===== config.mk =====
export PLATFORM = asap7
export DESIGN_NAME = mode_manager
export DESIGN_NICKNAME = d
export VERILOG_FILES = /design/src/rtl/mode_manager_pkg.sv /design/src/rtl/mode_manager_activity_detect.sv /design/src/rtl/mode_manager.sv
export SDC_FILE = /design/constraint.sdc
export NUM_CORES = 1
export LEC_CHECK = 0
export ABC_AREA = 1
export BUFFER_PORTS_ARGS = -buffer_cell BUFx2_ASAP7_75t_R
export CAP_MARGIN = 20
export CORE_ASPECT_RATIO = 1.25
export CORE_MARGIN = 1
export CORE_UTILIZATION = 25
export CORNER = TC
export DETAILED_ROUTE_END_ITERATION = 16
export GPL_TIMING_DRIVEN = 0
export HOLD_SLACK_MARGIN = 8.0
export PLACE_DENSITY = 0.55
export SLEW_MARGIN = 20
export SYNTH_ARGS = -nofsm -noshare
export SYNTH_HDL_FRONTEND = slang
export SYNTH_SLANG_ARGS = --single-unit

===== constraint.sdc =====
# times in ps, capacitances in fF
create_clock -name clk_i -period 318 [get_ports clk_i]
set_clock_uncertainty 20 [all_clocks]
set_input_delay 31.8 -clock clk_i [delete_from_list [all_inputs] [get_ports clk_i]]
set_output_delay 31.8 -clock clk_i [all_outputs]
set_load 2 [all_outputs]

===== src/rtl/mode_manager_pkg.sv =====
// Shared state encoding and width helper for the mode sequencer.
// Pure declarations: no latency, no backpressure.
package mode_manager_pkg;

    typedef enum logic [1:0] {
        HELLO  = 2'd0,
        BLANK  = 2'd1,
        ACTIVE = 2'd2
    } state_e;

    // Bits needed to index `value` entries; never less than one.
    function automatic int clog2(input int value);
        int width;
        width = 1;
        for (int i = 1; i < 31; i++) begin
            if ((1 << width) < value) begin
                width = width + 1;
            end
        end
        return width;
    endfunction

endpackage


===== src/rtl/mode_manager_activity_detect.sv =====
// Input sampling, activity/mode-edge detection and saturating idle counter with timeout flag.
// act/mode_edge/timeout are combinational from the 1-cycle-delayed samples; no backpressure.
module mode_manager_activity_detect
    import mode_manager_pkg::*;
#(
    parameter int NUM_SW       = 7,
    parameter int NUM_BTN      = 4,
    parameter int IDLE_TIMEOUT = 2**26
) (
    input  logic               clk_i,
    input  logic               rst_i,
    input  logic [NUM_SW-1:0]  sw_i,
    input  logic [NUM_BTN-1:0] btn_i,
    input  logic               mode_btn_i,
    input  logic               hold_i,
    output logic               act_o,
    output logic               mode_edge_o,
    output logic               timeout_o
);

    localparam int IDLE_W = clog2(IDLE_TIMEOUT + 1);
    localparam logic [IDLE_W-1:0] IDLE_MAX  = IDLE_W'(IDLE_TIMEOUT);
    localparam logic [IDLE_W-1:0] IDLE_LAST = IDLE_W'(IDLE_TIMEOUT - 1);

    logic [NUM_SW-1:0]  sw_q;
    logic [NUM_BTN-1:0] btn_q;
    logic               mode_btn_q;
    logic [IDLE_W-1:0]  idle_cnt_q;
    logic [IDLE_W-1:0]  idle_cnt_d;

    // Samples load even under reset so the first post-reset cycle sees no edges.
    always_ff @(posedge clk_i) begin
        sw_q       <= sw_i;
        btn_q      <= btn_i;
        mode_btn_q <= mode_btn_i;
        if (rst_i) begin
            idle_cnt_q <= '0;
        end else begin
            idle_cnt_q <= idle_cnt_d;
        end
    end

    assign mode_edge_o = mode_btn_i & ~mode_btn_q;
    assign act_o       = (|(sw_i ^ sw_q)) | (|(btn_i & ~btn_q)) | mode_edge_o;

    always_comb begin
        idle_cnt_d = idle_cnt_q;
        if (hold_i || act_o) begin
            idle_cnt_d = '0;
        end else if (idle_cnt_q != IDLE_MAX) begin
            idle_cnt_d = idle_cnt_q + IDLE_W'(1);
        end
    end

    assign timeout_o = (IDLE_TIMEOUT != 0) && !act_o && (idle_cnt_q == IDLE_LAST);

endmodule


===== src/rtl/mode_manager.sv =====
// Mode sequencer: HELLO until activity, then cycles modes 1..NUM_MODES-1 with a display blank window.
// mode/en/mode_chg change one cycle after the triggering input; disp/led lag mode by one cycle; no backpressure.
module mode_manager
    import mode_manager_pkg::*;
#(
    parameter int                NUM_MODES    = 4,
    parameter int                NUM_SW       = 7,
    parameter int                NUM_BTN      = 4,
    parameter int                DISP_W       = 20,
    parameter int                LED_W        = 8,
    parameter int                IDLE_TIMEOUT = 2**26,
    parameter int                BLANK_CYCLES = 4,
    parameter logic [DISP_W-1:0] BLANK_CODE   = '1
) (
    input  logic                          clk_i,
    input  logic                          rst_i,
    input  logic [NUM_SW-1:0]             sw_i,
    input  logic [NUM_BTN-1:0]            btn_i,
    input  logic                          mode_btn_i,
    input  logic [NUM_MODES*DISP_W-1:0]   disp_in_i,
    input  logic [NUM_MODES*LED_W-1:0]    led_in_i,
    output logic [clog2(NUM_MODES)-1:0]   mode_o,
    output logic [NUM_MODES-1:0]          en_o,
    output logic                          mode_chg_o,
    output logic [DISP_W-1:0]             disp_o,
    output logic [LED_W-1:0]              led_o
);

    localparam int MODE_W  = clog2(NUM_MODES);
    localparam int BLANK_W = clog2(BLANK_CYCLES);
    localparam logic [MODE_W-1:0]  MODE_LAST  = MODE_W'(NUM_MODES - 1);
    localparam logic [BLANK_W-1:0] BLANK_LAST = BLANK_W'(BLANK_CYCLES - 1);

    state_e               state_q, state_d;
    logic [MODE_W-1:0]    mode_q, mode_d;
    logic [NUM_MODES-1:0] en_q, en_d;
    logic [BLANK_W-1:0]   blank_cnt_q, blank_cnt_d;
    logic                 mode_chg_q, mode_chg_d;
    logic [DISP_W-1:0]    disp_q, disp_d;
    logic [LED_W-1:0]     led_q, led_d;
    logic                 act, mode_edge, timeout;

    logic [DISP_W-1:0] disp_src [NUM_MODES];
    logic [LED_W-1:0]  led_src  [NUM_MODES];

    for (genvar g = 0; g < NUM_MODES; g++) begin : g_src
        assign disp_src[g] = disp_in_i[g*DISP_W +: DISP_W];
        assign led_src[g]  = led_in_i[g*LED_W +: LED_W];
    end

    mode_manager_activity_detect #(
        .NUM_SW       (NUM_SW),
        .NUM_BTN      (NUM_BTN),
        .IDLE_TIMEOUT (IDLE_TIMEOUT)
    ) u_activity_detect (
        .clk_i       (clk_i),
        .rst_i       (rst_i),
        .sw_i        (sw_i),
        .btn_i       (btn_i),
        .mode_btn_i  (mode_btn_i),
        .hold_i      (state_q == HELLO),
        .act_o       (act),
        .mode_edge_o (mode_edge),
        .timeout_o   (timeout)
    );

    always_ff @(posedge clk_i) begin
        if (rst_i) begin
            state_q     <= HELLO;
            mode_q      <= '0;
            en_q        <= NUM_MODES'(1);
            blank_cnt_q <= '0;
            mode_chg_q  <= 1'b0;
            disp_q      <= '0;
            led_q       <= '0;
        end else begin
            state_q     <= state_d;
            mode_q      <= mode_d;
            en_q        <= en_d;
            blank_cnt_q <= blank_cnt_d;
            mode_chg_q  <= mode_chg_d;
            disp_q      <= disp_d;
            led_q       <= led_d;
        end
    end

    // Timeout is already suppressed by act inside the detector, so act always wins.
    always_comb begin
        state_d     = state_q;
        mode_d      = mode_q;
        blank_cnt_d = blank_cnt_q;
        mode_chg_d  = 1'b0;
        case (state_q)
            HELLO: begin
                if (act) begin
                    state_d     = BLANK;
                    mode_d      = MODE_W'(1);
                    blank_cnt_d = '0;
                    mode_chg_d  = 1'b1;
                end
            end
            BLANK: begin
                if (timeout) begin
                    state_d     = HELLO;
                    mode_d      = '0;
                    blank_cnt_d = '0;
                    mode_chg_d  = 1'b1;
                end else if (blank_cnt_q == BLANK_LAST) begin
                    state_d     = ACTIVE;
                    blank_cnt_d = '0;
                end else begin
                    blank_cnt_d = blank_cnt_q + BLANK_W'(1);
                end
            end
            ACTIVE: begin
                if (timeout) begin
                    state_d     = HELLO;
                    mode_d      = '0;
                    blank_cnt_d = '0;
                    mode_chg_d  = 1'b1;
                end else if (mode_edge) begin
                    state_d     = BLANK;
                    mode_d      = (mode_q == MODE_LAST) ? MODE_W'(1) : mode_q + MODE_W'(1);
                    blank_cnt_d = '0;
                    mode_chg_d  = 1'b1;
                end
            end
            default: begin
                state_d     = HELLO;
                mode_d      = '0;
                blank_cnt_d = '0;
            end
        endcase
    end

    always_comb begin
        en_d         = '0;
        en_d[mode_d] = 1'b1;
        disp_d       = (state_d == BLANK) ? BLANK_CODE : disp_src[mode_q];
        led_d        = led_src[mode_q];
    end

    assign mode_o     = mode_q;
    assign en_o       = en_q;
    assign mode_chg_o = mode_chg_q;
    assign disp_o     = disp_q;
    assign led_o      = led_q;

endmodule


==> results of run 1 <==
==> flip-flops by register name, indices dropped and copies added, names as in the netlist <==
| register | count |
|---|---|
| u_activity_detect.idle_cnt_q | 27 |
| en_o | 4 |
| mode_o | 2 |
| u_activity_detect.mode_btn_q | 1 |
| led_o | 8 |
| disp_o | 20 |
| state_q | 2 |
| mode_chg_o | 1 |
| u_activity_detect.sw_q | 7 |
| blank_cnt_q | 2 |
| u_activity_detect.btn_q | 4 |
==> critical path: cells and delay by family, from the launching register on <==
kind | cells | cell delay (ps)
AO/OA/AOI/OAI | 1 | 16
XOR/XNOR | 1 | 35
buffers and inverters | 1 | 37
flip-flops | 1 | 66
AND/OR/NAND/NOR | 5 | 108
==> path summary, 6_finish.rpt <==
kind                                                        from                          endpoint  slack (ps)  cells past startpoint
worst max-delay path                   u_activity_detect.sw_q[3]                         disp_o[8]          16                      8
worst min-delay path                                       rst_i                         mode_o[0]          11                      5
worst max register to register         u_activity_detect.sw_q[3]                         disp_o[8]          16                      8
worst min register to register  u_activity_detect.idle_cnt_q[14]  u_activity_detect.idle_cnt_q[14]          42                      1
==> cells in the final DEF, fill, tap and decap left out, types with 11 or more instances in the layout <==
master / instances
NOR2x1: 38
OAI21x1: 29
AO221x1: 20
OA21x2: 42
NAND2x1: 60
BUFx3: 16
AND2x2: 11
AOI21x1: 31
AO21x1: 30
INVx1: 110
BUFx2: 368
AND3x1: 23
DFFHQNx1: 78
==> routing by layer <==
layer	wire (um)	share of wire, %
M4	71	4.1
M2	576	33
M6	0	0
M7	0	0
M3	905	52
M5	177	10
==> area by class of cell <==
class	instances	area (um2)	share of cell area [%]
buffer	26	2.42	2.46
clock buffer	15	1.84	1.87
clock inverter	1	0.0729	0.0742
inverter	113	4.99	5.07
multi-input combinational	337	35.9	36.5
sequential	78	22.7	23.1
tap	134	3.91	3.98
timing repair buffer	360	26.4	26.9
==> logic make-up after synthesis <==
kind of cell	share of synthesized area, %
simple gates	25.1
compound gates	27.3
buf+inv	11.2
flops	34.4
xor+xnor	1.94
==> stage by stage <==
step,power [mW],std cells
finish,0.711,1064
global route,0.735,1064
CTS,0.711,1046
detailed placement,0.466,849
global placement,0.466,849
floorplan,0.410,555
==> what timing repair did <==
action | in CTS | in global routing
pin swaps | 2 | 2
setup buffers | 6 | 5
setup endpoints to repair | 22 | 32
gates resized for setup | 1 | 3
hold buffers | 175 | 14
hold endpoints to repair | 46 | 11
==> power by group through the flow <==
stage	Combinational, mW	Clock, mW	Sequential (mW)
2_1_floorplan	0.0897	0	0.320
4_1_cts	0.188	0.214	0.309
6_report	0.192	0.210	0.309
5_1_grt	0.202	0.223	0.310
3_5_place_dp	0.145	0	0.321
3_3_place_gp	0.145	0	0.321
==> out/results.txt, run 1 <==
Status - finished clean
DRC violations left - 0
Arr. time, crit path - 333 ps
Cell mode on critical path - NOR2x1
Sequential share of the synthesized area - 34.4%
Highest-delay cell along the critical path - DFFHQNx1
Final Net Count - 1051
Combinational Power Share - 27.0%
GR Util M2 - 11.3%
Critical Path, Cell by Cell - XNOR2x2 -> NOR2x1 -> NAND3x1 -> NOR2x1 -> NOR2x1 -> NOR3x1 -> BUFx3 -> OAI21x1
Worst path required time - 349 ps
TritonCTS buffer count - 9
DRT Wirelength - 1730 um
Setup Slack @ Placement - -17.3 ps
Post-Route Utilization - 37.5%
Clk pwr share - 29.5%
Count of final setup violators - 0
Crit share post-route - 94.9%
Number of cells produced by synthesis - 555
Synthesized area per cell - 0.119 um2
Worst vdd ir - 2130 uV
Die Area - 334 um2
Setup_tns - 0 ps
Synth unique cells - 28
Most common cell in the netlist - INVx1
Leak pwr - 83.0 nW
Fin crit period - 302 ps
Synthesized net count - 681
Slew headroom - 77.8%
IO Pins - 161
Initial Utilization - 25.2%
Fmax - 3.31 GHz
Worst-Skew Late Latency - 65 ps
Vias in the first global route - 6062
Switch share - 27.5%
Clock Pin Slew Worst Setup and Hold Paths - 24 ps
Fillers - 1326
Net Sw Power - 195 uW
PwrDens - 7240 nW/um2
M4 Resource Use GR - 1.40%
Antenna Violating Nets Remaining - 0
Vias/cell - 5.59
Startpoint types - flip-flop
Synth top area share - 34.4%
CP max stage delay - 66 ps
TritonCTS clock tree - built
Netlist Area Pre-Place - 66.0 um2
Syn. warnings - 1
Worst setup margin - 16.1 ps
Design area - 98.3 um2
Largest net degree at the start of global routing - 13
Die width - 16.5 um
WHS - 10.6 ps
Final Hold Fails - 0
Most common library cells after synthesis - INVx1, DFFHQNx1, NAND2x1
Ys async rst share - 0%
GP Congestion - 0.533
FP Rows - 67
Clk root buf - BUFx4
Drt first pass iters - 4
Overall Global Routing Usage - 6.42%
Clock buffer depth - 2
Core area - 262 um2
Slew Viols, Final - 0
CP Capture Type - flip-flop
Cell Int Power - 516 uW
Fraction of layout cells with a size suffix above 1 - 51.1%
Flop pwr share - 43.5%
Routed len/inst - 1.63 um
Synthesized flop and latch total - 78
M3 track demand over resource - 14.3%
Port Buffers - 160
Post-DP HPWL - 1300 um
Busiest grt layer - M3
Overflow after GRT - 0
CP Class - reg -> reg
Worst-path maximum fanout - 10
Via count - 5947
Post-DP Area - 81.6 um2
Die height - 20.2 um
Number of H-tree levels - 3
Area growth, synth to finish - 48.8%
RSZ-0062 raised after global routing - no
Number of diodes - 0
Clock Sinks - 78
Biggest area consumer among synthesized cells - DFFHQNx1
First-pass GRT wire length - 2740 um
Top cells by area, synth - DFFHQNx1, NAND2x1, INVx1, OA21x2, AOI21x1
Ys flop type - DFFHQNx1
Initial DRC count - 120
Max-Cap Viols - 0
Slew @ Worst Pin - 71.0 ps
Hold Crit Class - in -> reg
Note: power is estimated with default switching activity, not from simulation.
==> run 2, diff against run 1 <==
--- a/config.mk
+++ b/config.mk
@@ -5,7 +5,6 @@
 export SDC_FILE = /design/constraint.sdc
 export NUM_CORES = 1
 export LEC_CHECK = 0
-export ABC_AREA = 1
 export BUFFER_PORTS_ARGS = -buffer_cell BUFx2_ASAP7_75t_R
 export CAP_MARGIN = 20
 export CORE_ASPECT_RATIO = 1.25
==> run 2 against run 1 <==
The flow now finishes with violations (negative setup slack). Worst hold slack better by 1.1 ps. Utilization up 1.4 points. Sequential cell count unchanged. First-iteration DRC count down 28%. Cell count down 9.7%. Combinational power down 2%. Sequential share of layout area up 1.7 points. Synthesized area down 8.7%. Total power up 0.88%. Non-clock buffer count down 27. Sequential power about the same. Cell area down 6.8%. Critical path type unchanged.
==> out/results.txt, run 2 <==
Failing checks - negative setup slack
Slew @ Worst Pin - 72.7 ps (+1.74 ps)
Die width - 15.9 um (-3.9%)
Slew Viols, Final - 0 (unchanged)
Count of final setup violators - 44 (+44)
Drt first pass iters - 4 (unchanged)
Synthesized net count - 617 (-9.4%)
PwrDens - 7830 nW/um2 (+8.2%)
Combinational Power Share - 26.2% (-0.8 points)
Synth unique cells - 29 (+3.6%)
IO Pins - 161 (unchanged)
Cell Int Power - 527 uW (+2.2%)
Post-synthesis compound-gate area fraction - 23.2% (-4.1 points)
Slew headroom - 77.3% (-0.54 points)
Clk root buf - BUFx4
Fmax - 2.66 GHz (-20%)
Simple-Gate Fraction of Synth Area - 28.7% (+3.6 points)
Core area - 235 um2 (-10%)
FP Rows - 63 (-6.0%)
Finished Layout Cells - 961 (-9.7%)
Routed length on M3 - 819 um (-9.5%)
Port Buffers - 159 (-0.63%)
Final Net Count - 957 (-8.9%)
Commonest non-fill, non-tap cell in the layout - BUFx2
Placed cell count - 776 (-8.6%)
Die height - 19.4 um (-4.0%)
WHS - 11.7 ps (+1.09 ps)
Clock Sinks - 78 (unchanged)
Multi-input logic area - 34.3 um2 (-4.3%)
Synth top area share - 37.7% (+3.3 points)
Max-Cap Viols - 0 (unchanged)
Die Area - 308 um2 (-7.8%)
Number of H-tree levels - 3 (unchanged)
Hold Crit Class - in -> reg
Fin crit period - 377 ps (+74.7 ps)
DRC violations left - 0 (unchanged)
Post-synthesis xor/xnor area fraction - 3.46% (+1.5 points)
FF-to-FF End - u_activity_detect.idle_cnt_q[24]
Clock buffer depth - 2 (unchanged)
Worst-Skew Late Latency - 65 ps (about the same)
Arr. time, crit path - 413 ps (+80 ps)
Syn. warnings - 1 (unchanged)
Initial DRC count - 87 (-28%)
Initial Utilization - 25.6% (+0.40 points)
Startpoint types - flip-flop
Vias/cell - 5.73 (+2.4%)
Biggest area consumer among synthesized cells - DFFHQNx1
Clock Pin Slew Worst Setup and Hold Paths - 26 ps (about the same)
Post-DP HPWL - 1250 um (-3.5%)
Status - complete, but fails checks
HP Start - led_in_i[1]
Top cells by area, synth - DFFHQNx1, AO21x1, AND2x2, OAI21x1, NAND2x1
Number of cells produced by synthesis - 491 (-12%)
Most flop-heavy register - u_activity_detect.idle_cnt_q
Tot Pwr - 717 uW (+0.88%)
Setup Slack @ Placement - -98.0 ps (-80.7 ps)
Hold Crit Depth - 4 (-1)
GP Congestion - 0.543 (+1.9%)
Net Sw Power - 190 uW (-2.6%)
CP Class - reg -> reg
Largest net degree at the start of global routing - 14 (+1)
Storage cell area - 22.8 um2 (about the same)
Leak pwr - 82.7 nW (-0.29%)
DRT Wirelength - 1700 um (-1.9%)
Vias in the first global route - 5541 (-8.6%)
First-pass GRT wire length - 2630 um (-4.0%)
Worst R2R Path Depth - 6 (-2)
RSZ-0062 raised after global routing - yes
Antenna Violating Nets Remaining - 0 (unchanged)
Ys async rst share - 0% (unchanged)
Overall Global Routing Usage - 6.86% (+0.43 points)
Clk pwr share - 30.9% (+1.4 points)
Final Hold Fails - 0 (unchanged)
Commonest cells after routing, fill and taps aside - BUFx2, DFFHQNx1, AND2x2, AO21x1, INVx1
CP Capture Type - flip-flop
Routed length on M4 - 138 um (+94%)
Synthesized area per cell - 0.123 um2 (+3.2%)
Flop pwr share - 42.9% (-0.6 points)
Netlist Area Pre-Place - 60.3 um2 (-8.7%)
Number of diodes - 0 (unchanged)
Switch share - 26.5% (-0.95 points)
Worst R2R Start - u_activity_detect.idle_cnt_q[4]
Worst vdd ir - 2040 uV (-4.4%)
Sequential share of the synthesized area - 37.7% (+3.3 points)
TritonCTS clock tree - built
Adder-cell share of the synthesized area - 0% (unchanged)
Post-Route Utilization - 39.0% (+1.4 points)
Worst setup margin - -58.6 ps (-74.7 ps)
TritonCTS buffer count - 9 (unchanged)
Hold Path Sink - led_o[1]
Routed len/inst - 1.77 um (+8.6%)
Most common cell in the netlist - DFFHQNx1
Overflow after GRT - 0 (unchanged)
Worst path required time - 354 ps (+5 ps)
DRT M2 WL - 638 um (+11%)
Fillers - 1194 (-10%)
Crit share post-route - 118% (+24 points)
Area growth, synth to finish - 52.0%
Most common library cells after synthesis - DFFHQNx1, AO21x1, AND2x2
Ys flop type - DFFHQNx1
Fraction of layout cells with a size suffix above 1 - 62.8% (+12 points)
Largest family of logic cells by synthesized area - simple AND/OR/NAND/NOR gates
Max reg flops - 27 (unchanged)
Via count - 5502 (-7.5%)
Worst-path maximum fanout - 4 (-6)
R2R setup slack - -59 ps (-75 ps)
Synthesized flop and latch total - 78 (unchanged)
## run 2: cell types whose count changed in the layout (fill, tap and decap cells not counted), sizes merged, moves of 9 or more
cell and delta:
AO21 +36, OA211 +11, OR4 +11, NAND2 -24, AOI21 -28, OR2 +15, NAND3 -9, BUF -30
INV -68, AND2 +55, AO221 -20, NOR2 -39, OA21 -20
## run 2: critical path, stage by stage (launching register included)
cell      delay, ps
DFFHQNx1         62
OR5x1            62
OR4x1            52
OR4x1            52
OR5x1            61
XOR2x2           41
AND2x4           18
## run 2: layout make-up
| class | count | share of cell area, % |
|---|---|---|
| multi-input combinational | 340 | 37.5 |
| timing repair buffer | 330 | 26.8 |
| sequential | 78 | 24.8 |
| tap | 126 | 4.01 |
| buffer | 29 | 2.56 |
| inverter | 43 | 2.07 |
| clock buffer | 12 | 1.93 |
| clock inverter | 3 | 0.286 |
## run 2: how the worst max path moves through the flow
stage	from	end	slack, ps	cells past startpoint
2_1_floorplan	u_activity_detect.idle_cnt_q[0]	u_activity_detect.idle_cnt_q[24]	-79	7
3_3_place_gp	u_activity_detect.idle_cnt_q[0]	u_activity_detect.idle_cnt_q[24]	-98	7
3_5_place_dp	u_activity_detect.idle_cnt_q[0]	u_activity_detect.idle_cnt_q[24]	-98	7
4_1_cts	u_activity_detect.idle_cnt_q[3]	u_activity_detect.idle_cnt_q[24]	-78	7
5_1_grt	u_activity_detect.idle_cnt_q[4]	en_o[0]	-68	7
6_report	u_activity_detect.idle_cnt_q[4]	u_activity_detect.idle_cnt_q[24]	-59	6
## run 2: power by group through the flow
stage          sequential [mW]  clock, mW  combinational [mW]
6_report                 0.307      0.222               0.188
5_1_grt                  0.308      0.235               0.197
4_1_cts                  0.308      0.225               0.182
3_5_place_dp             0.319          0               0.145
3_3_place_gp             0.319          0               0.145
2_1_floorplan            0.318          0              0.0934
## run 2: cell families (layout without fill, tap and decap cells)
group	count (synthesis)	in the layout
AND/OR/NAND/NOR	189	189
flip-flops	78	78
buffers and inverters	73	417
AO/OA/AOI/OAI	138	138
XOR/XNOR	13	13
## run 2: what timing repair did
action | in CTS | in global routing
cloned | 2 | 1
endpoints found under the hold margin | 48 | 3
endpoints found under the setup margin | 53 | 53
hold buffers | 143 | 5
setup buffers | 14 | 7
resized for setup | 11 | 18
pin swaps | 16 | 42
## run 2: metrics by stage
stage	cell area [um2]	setup TNS, ps
CTS	89.9	-2430
global placement	75.7	-2456
global route	91.6	-2120
finish	91.6	-1672
detailed placement	75.7	-2472
floorplan	60.4	-1141
## run 2: per-layer routing
metal | global-route usage, % | vias up | part of all wire, %
M1 | - | 2338 | -
M2 | 13.5 | 2813 | 38
M3 | 14.0 | 258 | 48
M4 | 2.64 | 93 | 8.1
M5 | 3.33 | 0 | 6.0
M6 | 0 | 0 | 0
M7 | 0 | - | 0
==> run 3, diff against run 2 <==
==> constraint.sdc (replaced) <==
# times in ps, capacitances in fF
create_clock -name clk_i -period 318 [get_ports clk_i]
set_clock_uncertainty 20 [all_clocks]
set_input_delay 63.6 -clock clk_i [delete_from_list [all_inputs] [get_ports clk_i]]
set_output_delay 63.6 -clock clk_i [all_outputs]
set_load 2 [all_outputs]
==> run 3 against run 2 <==
The run still ends with negative setup slack unresolved. Total power rose by 2.1%. Register-to-register slack gained 26 ps. Clock power is 20% higher. Global-route usage decreased by 0.42 points. Cell count shrank 11%. Fmax rose by 7.5%. Sequential share of layout area rose by 2.1 points. Critical path depth stayed put. Critical endpoint unchanged. Largest power group unchanged.
==> out/results.txt, run 3 (synthesis gave the netlist of run 2 again) <==
GR Util M2 - 13.0% (-0.56 points)
Fillers - 1197 (+0.25%)
Clk root buf - BUFx4
HP Start - btn_i[0]
Critical path depth in cells - 6 (unchanged)
Slew Viols, Final - 0 (unchanged)
Count of final setup violators - 39 (-11%)
Slew headroom - 79.0% (+1.8 points)
CP Capture Type - flip-flop
Overflow after GRT - 0 (unchanged)
R2R setup slack - -32 ps (+26 ps)
PwrDens - 8660 nW/um2 (+11%)
Die height - 19.4 um (unchanged)
Startpoint types - flip-flop
Arr. time, crit path - 384 ps (-28 ps)
Fin crit period - 350 ps (-26.4 ps)
M4 Resource Use GR - 2.95% (+0.31 points)
Failing checks - negative setup slack
Design area - 84.6 um2 (-7.6%)
Core area - 235 um2 (unchanged)
Hold Crit Depth - 3 (-1)
Busiest grt layer - M2
Die width - 15.9 um (unchanged)
Port Buffers - 159 (unchanged)
TritonCTS clock tree - built
CP max stage delay - 65 ps (+3 ps)
Number of H-tree levels - 3 (unchanged)
DRT Wirelength - 1610 um (-4.9%)
Critical path origin - u_activity_detect.idle_cnt_q[3]
Die Area - 308 um2 (unchanged)
First-pass GRT wire length - 2460 um (-6.6%)
Hold Crit Class - in -> reg
Final Net Count - 849 (-11%)
Slew @ Worst Pin - 67.1 ps (-5.61 ps)
Tot Pwr - 732 uW (+2.1%)
Fmax - 2.85 GHz (+7.5%)
Worst R2R Start - u_activity_detect.idle_cnt_q[3]
Worst-path maximum fanout - 4 (unchanged)
Worst setup margin - -32.3 ps (+26.4 ps)
End point of the critical path - u_activity_detect.idle_cnt_q[24]
Routed length on M3 - 732 um (-11%)
FP Rows - 63 (unchanged)
Initial Utilization - 25.6% (unchanged)
Clock buffer depth - 2 (unchanged)
Most flop-heavy register - u_activity_detect.idle_cnt_q
Commonest non-fill, non-tap cell in the layout - BUFx2
Status - complete, but fails checks
Drt first pass iters - 4 (unchanged)
DRT M2 WL - 602 um (-5.6%)
Clock Sinks - 78 (unchanged)
RSZ-0062 raised after global routing - yes
Highest-delay cell along the critical path - DFFHQNx1
Worst vdd ir - 2580 uV (+27%)
IO Pins - 161 (unchanged)
Vias in the first global route - 5064 (-8.6%)
Via count - 5037 (-8.5%)
TritonCTS buffer count - 9 (unchanged)
Overall Global Routing Usage - 6.43% (-0.42 points)
CP bufs+invs - 0 (unchanged)
Area growth, synth to finish - 40.4%
Commonest cells after routing, fill and taps aside - BUFx2, DFFHQNx1, AND2x2, AO21x1, INVx1
FF-to-FF End - u_activity_detect.idle_cnt_q[24]
Initial DRC count - 45 (-48%)
Final Hold Fails - 0 (unchanged)
Crit share post-route - 110% (-8.3 points)
M3 track demand over resource - 12.3% (-1.7 points)
Antenna Violating Nets Remaining - 0 (unchanged)
Worst-Skew Late Latency - 66 ps (about the same)
Worst R2R Path Depth - 6 (unchanged)
Fraction of layout cells with a size suffix above 1 - 57.3% (-5.5 points)
Max-Cap Viols - 0 (unchanged)
Leak pwr - 77.7 nW (-6.1%)
DRC violations left - 0 (unchanged)
Critical Path, Cell by Cell - OR5x1 -> OR4x1 -> OR4x1 -> OR5x1 -> XOR2x2 -> AND2x4
Number of diodes - 0 (unchanged)
Clock Pin Slew Worst Setup and Hold Paths - 28 ps (+2 ps)
Max reg flops - 27 (unchanged)
Kind of cell adding the most delay to the critical path - simple AND/OR/NAND/NOR gates
Largest net degree at the start of global routing - 15 (+1)
Routed len/inst - 1.89 um (+7.0%)
GP Congestion - 0.551 (+1.4%)
CP Class - reg -> reg
Post-DP HPWL - 1240 um (-0.88%)
Post-DP Area - 75.7 um2 (about the same)
Worst path required time - 352 ps (-2 ps)
Vias/cell - 5.90 (+3.0%)
Routed length on M4 - 156 um (+13%)
## run 3: worst register-to-register path: cells and delay by family, from the launching register on
kind,cells,stage delay [ps]
XOR/XNOR,1,40
flip-flops,1,65
AND/OR/NAND/NOR,5,216
## run 3: worst min path at each step
| stage | end | slack [ps] |
|---|---|---|
| final | u_activity_detect.btn_q[0] | 12 |
| after global routing | u_activity_detect.sw_q[5] | 8 |
| after CTS | u_activity_detect.btn_q[1] | 8 |
| after detailed placement | u_activity_detect.idle_cnt_q[7] | 48 |
| after global placement | u_activity_detect.idle_cnt_q[7] | 48 |
| after floorplan | u_activity_detect.btn_q[0] | 33 |
## run 3: per-layer routing
metal / up-vias / part of all wire [%]
M7: - / 0
M6: 0 / 0
M5: 0 / 7.6
M4: 92 / 9.7
M3: 252 / 45
M2: 2570 / 37
M1: 2123 / -
## run 3: final cells by class
| type | count | area, um2 | area share [%] |
|---|---|---|---|
| Multi-Input combinational cell | 340 | 34.2 | 40.4 |
| Sequential cell | 78 | 22.8 | 26.9 |
| Timing Repair Buffer | 222 | 16.9 | 19.9 |
| Tap cell | 126 | 3.67 | 4.34 |
| Buffer | 29 | 2.55 | 3.02 |
| Clock buffer | 13 | 2.30 | 2.72 |
| Inverter | 43 | 1.92 | 2.27 |
| Clock inverter | 3 | 0.306 | 0.362 |
## run 3: power by group
group | leakage, nW | internal (mW) | switching [mW] | total (mW)
combinational | 56.5 | 0.0897 | 0.0684 | 0.158
sequential | 17.6 | 0.302 | 0.00474 | 0.307
clock | 3.67 | 0.153 | 0.114 | 0.267
## run 3: stage by stage
stage | instances | setup slack [ps] | TNS [ps] | utilization [%] | hold WS (ps)
4_1_cts | 836 | -44.4 | -915 | 35.0 | 8.14
3_5_place_dp | 776 | -97.3 | -2961 | 32.2 | 47.6
6_report | 854 | -32.3 | -632 | 36.0 | 12.2
3_3_place_gp | 776 | -98.7 | -2947 | 32.2 | 48.2
5_1_grt | 854 | -40.5 | -1018 | 36.0 | 8.29
2_1_floorplan | 491 | -78.6 | -1234 | - | 33.0
## run 3: what timing repair did
| action | in CTS | in global routing |
|---|---|---|
| cloned | 2 | 0 |
| endpoints found under the hold margin | 14 | 7 |
| endpoints found under the setup margin | 54 | 47 |
| pin swaps | 17 | 14 |
| hold buffers | 25 | 7 |
| resized for setup | 18 | 17 |
| setup buffers | 17 | 13 |
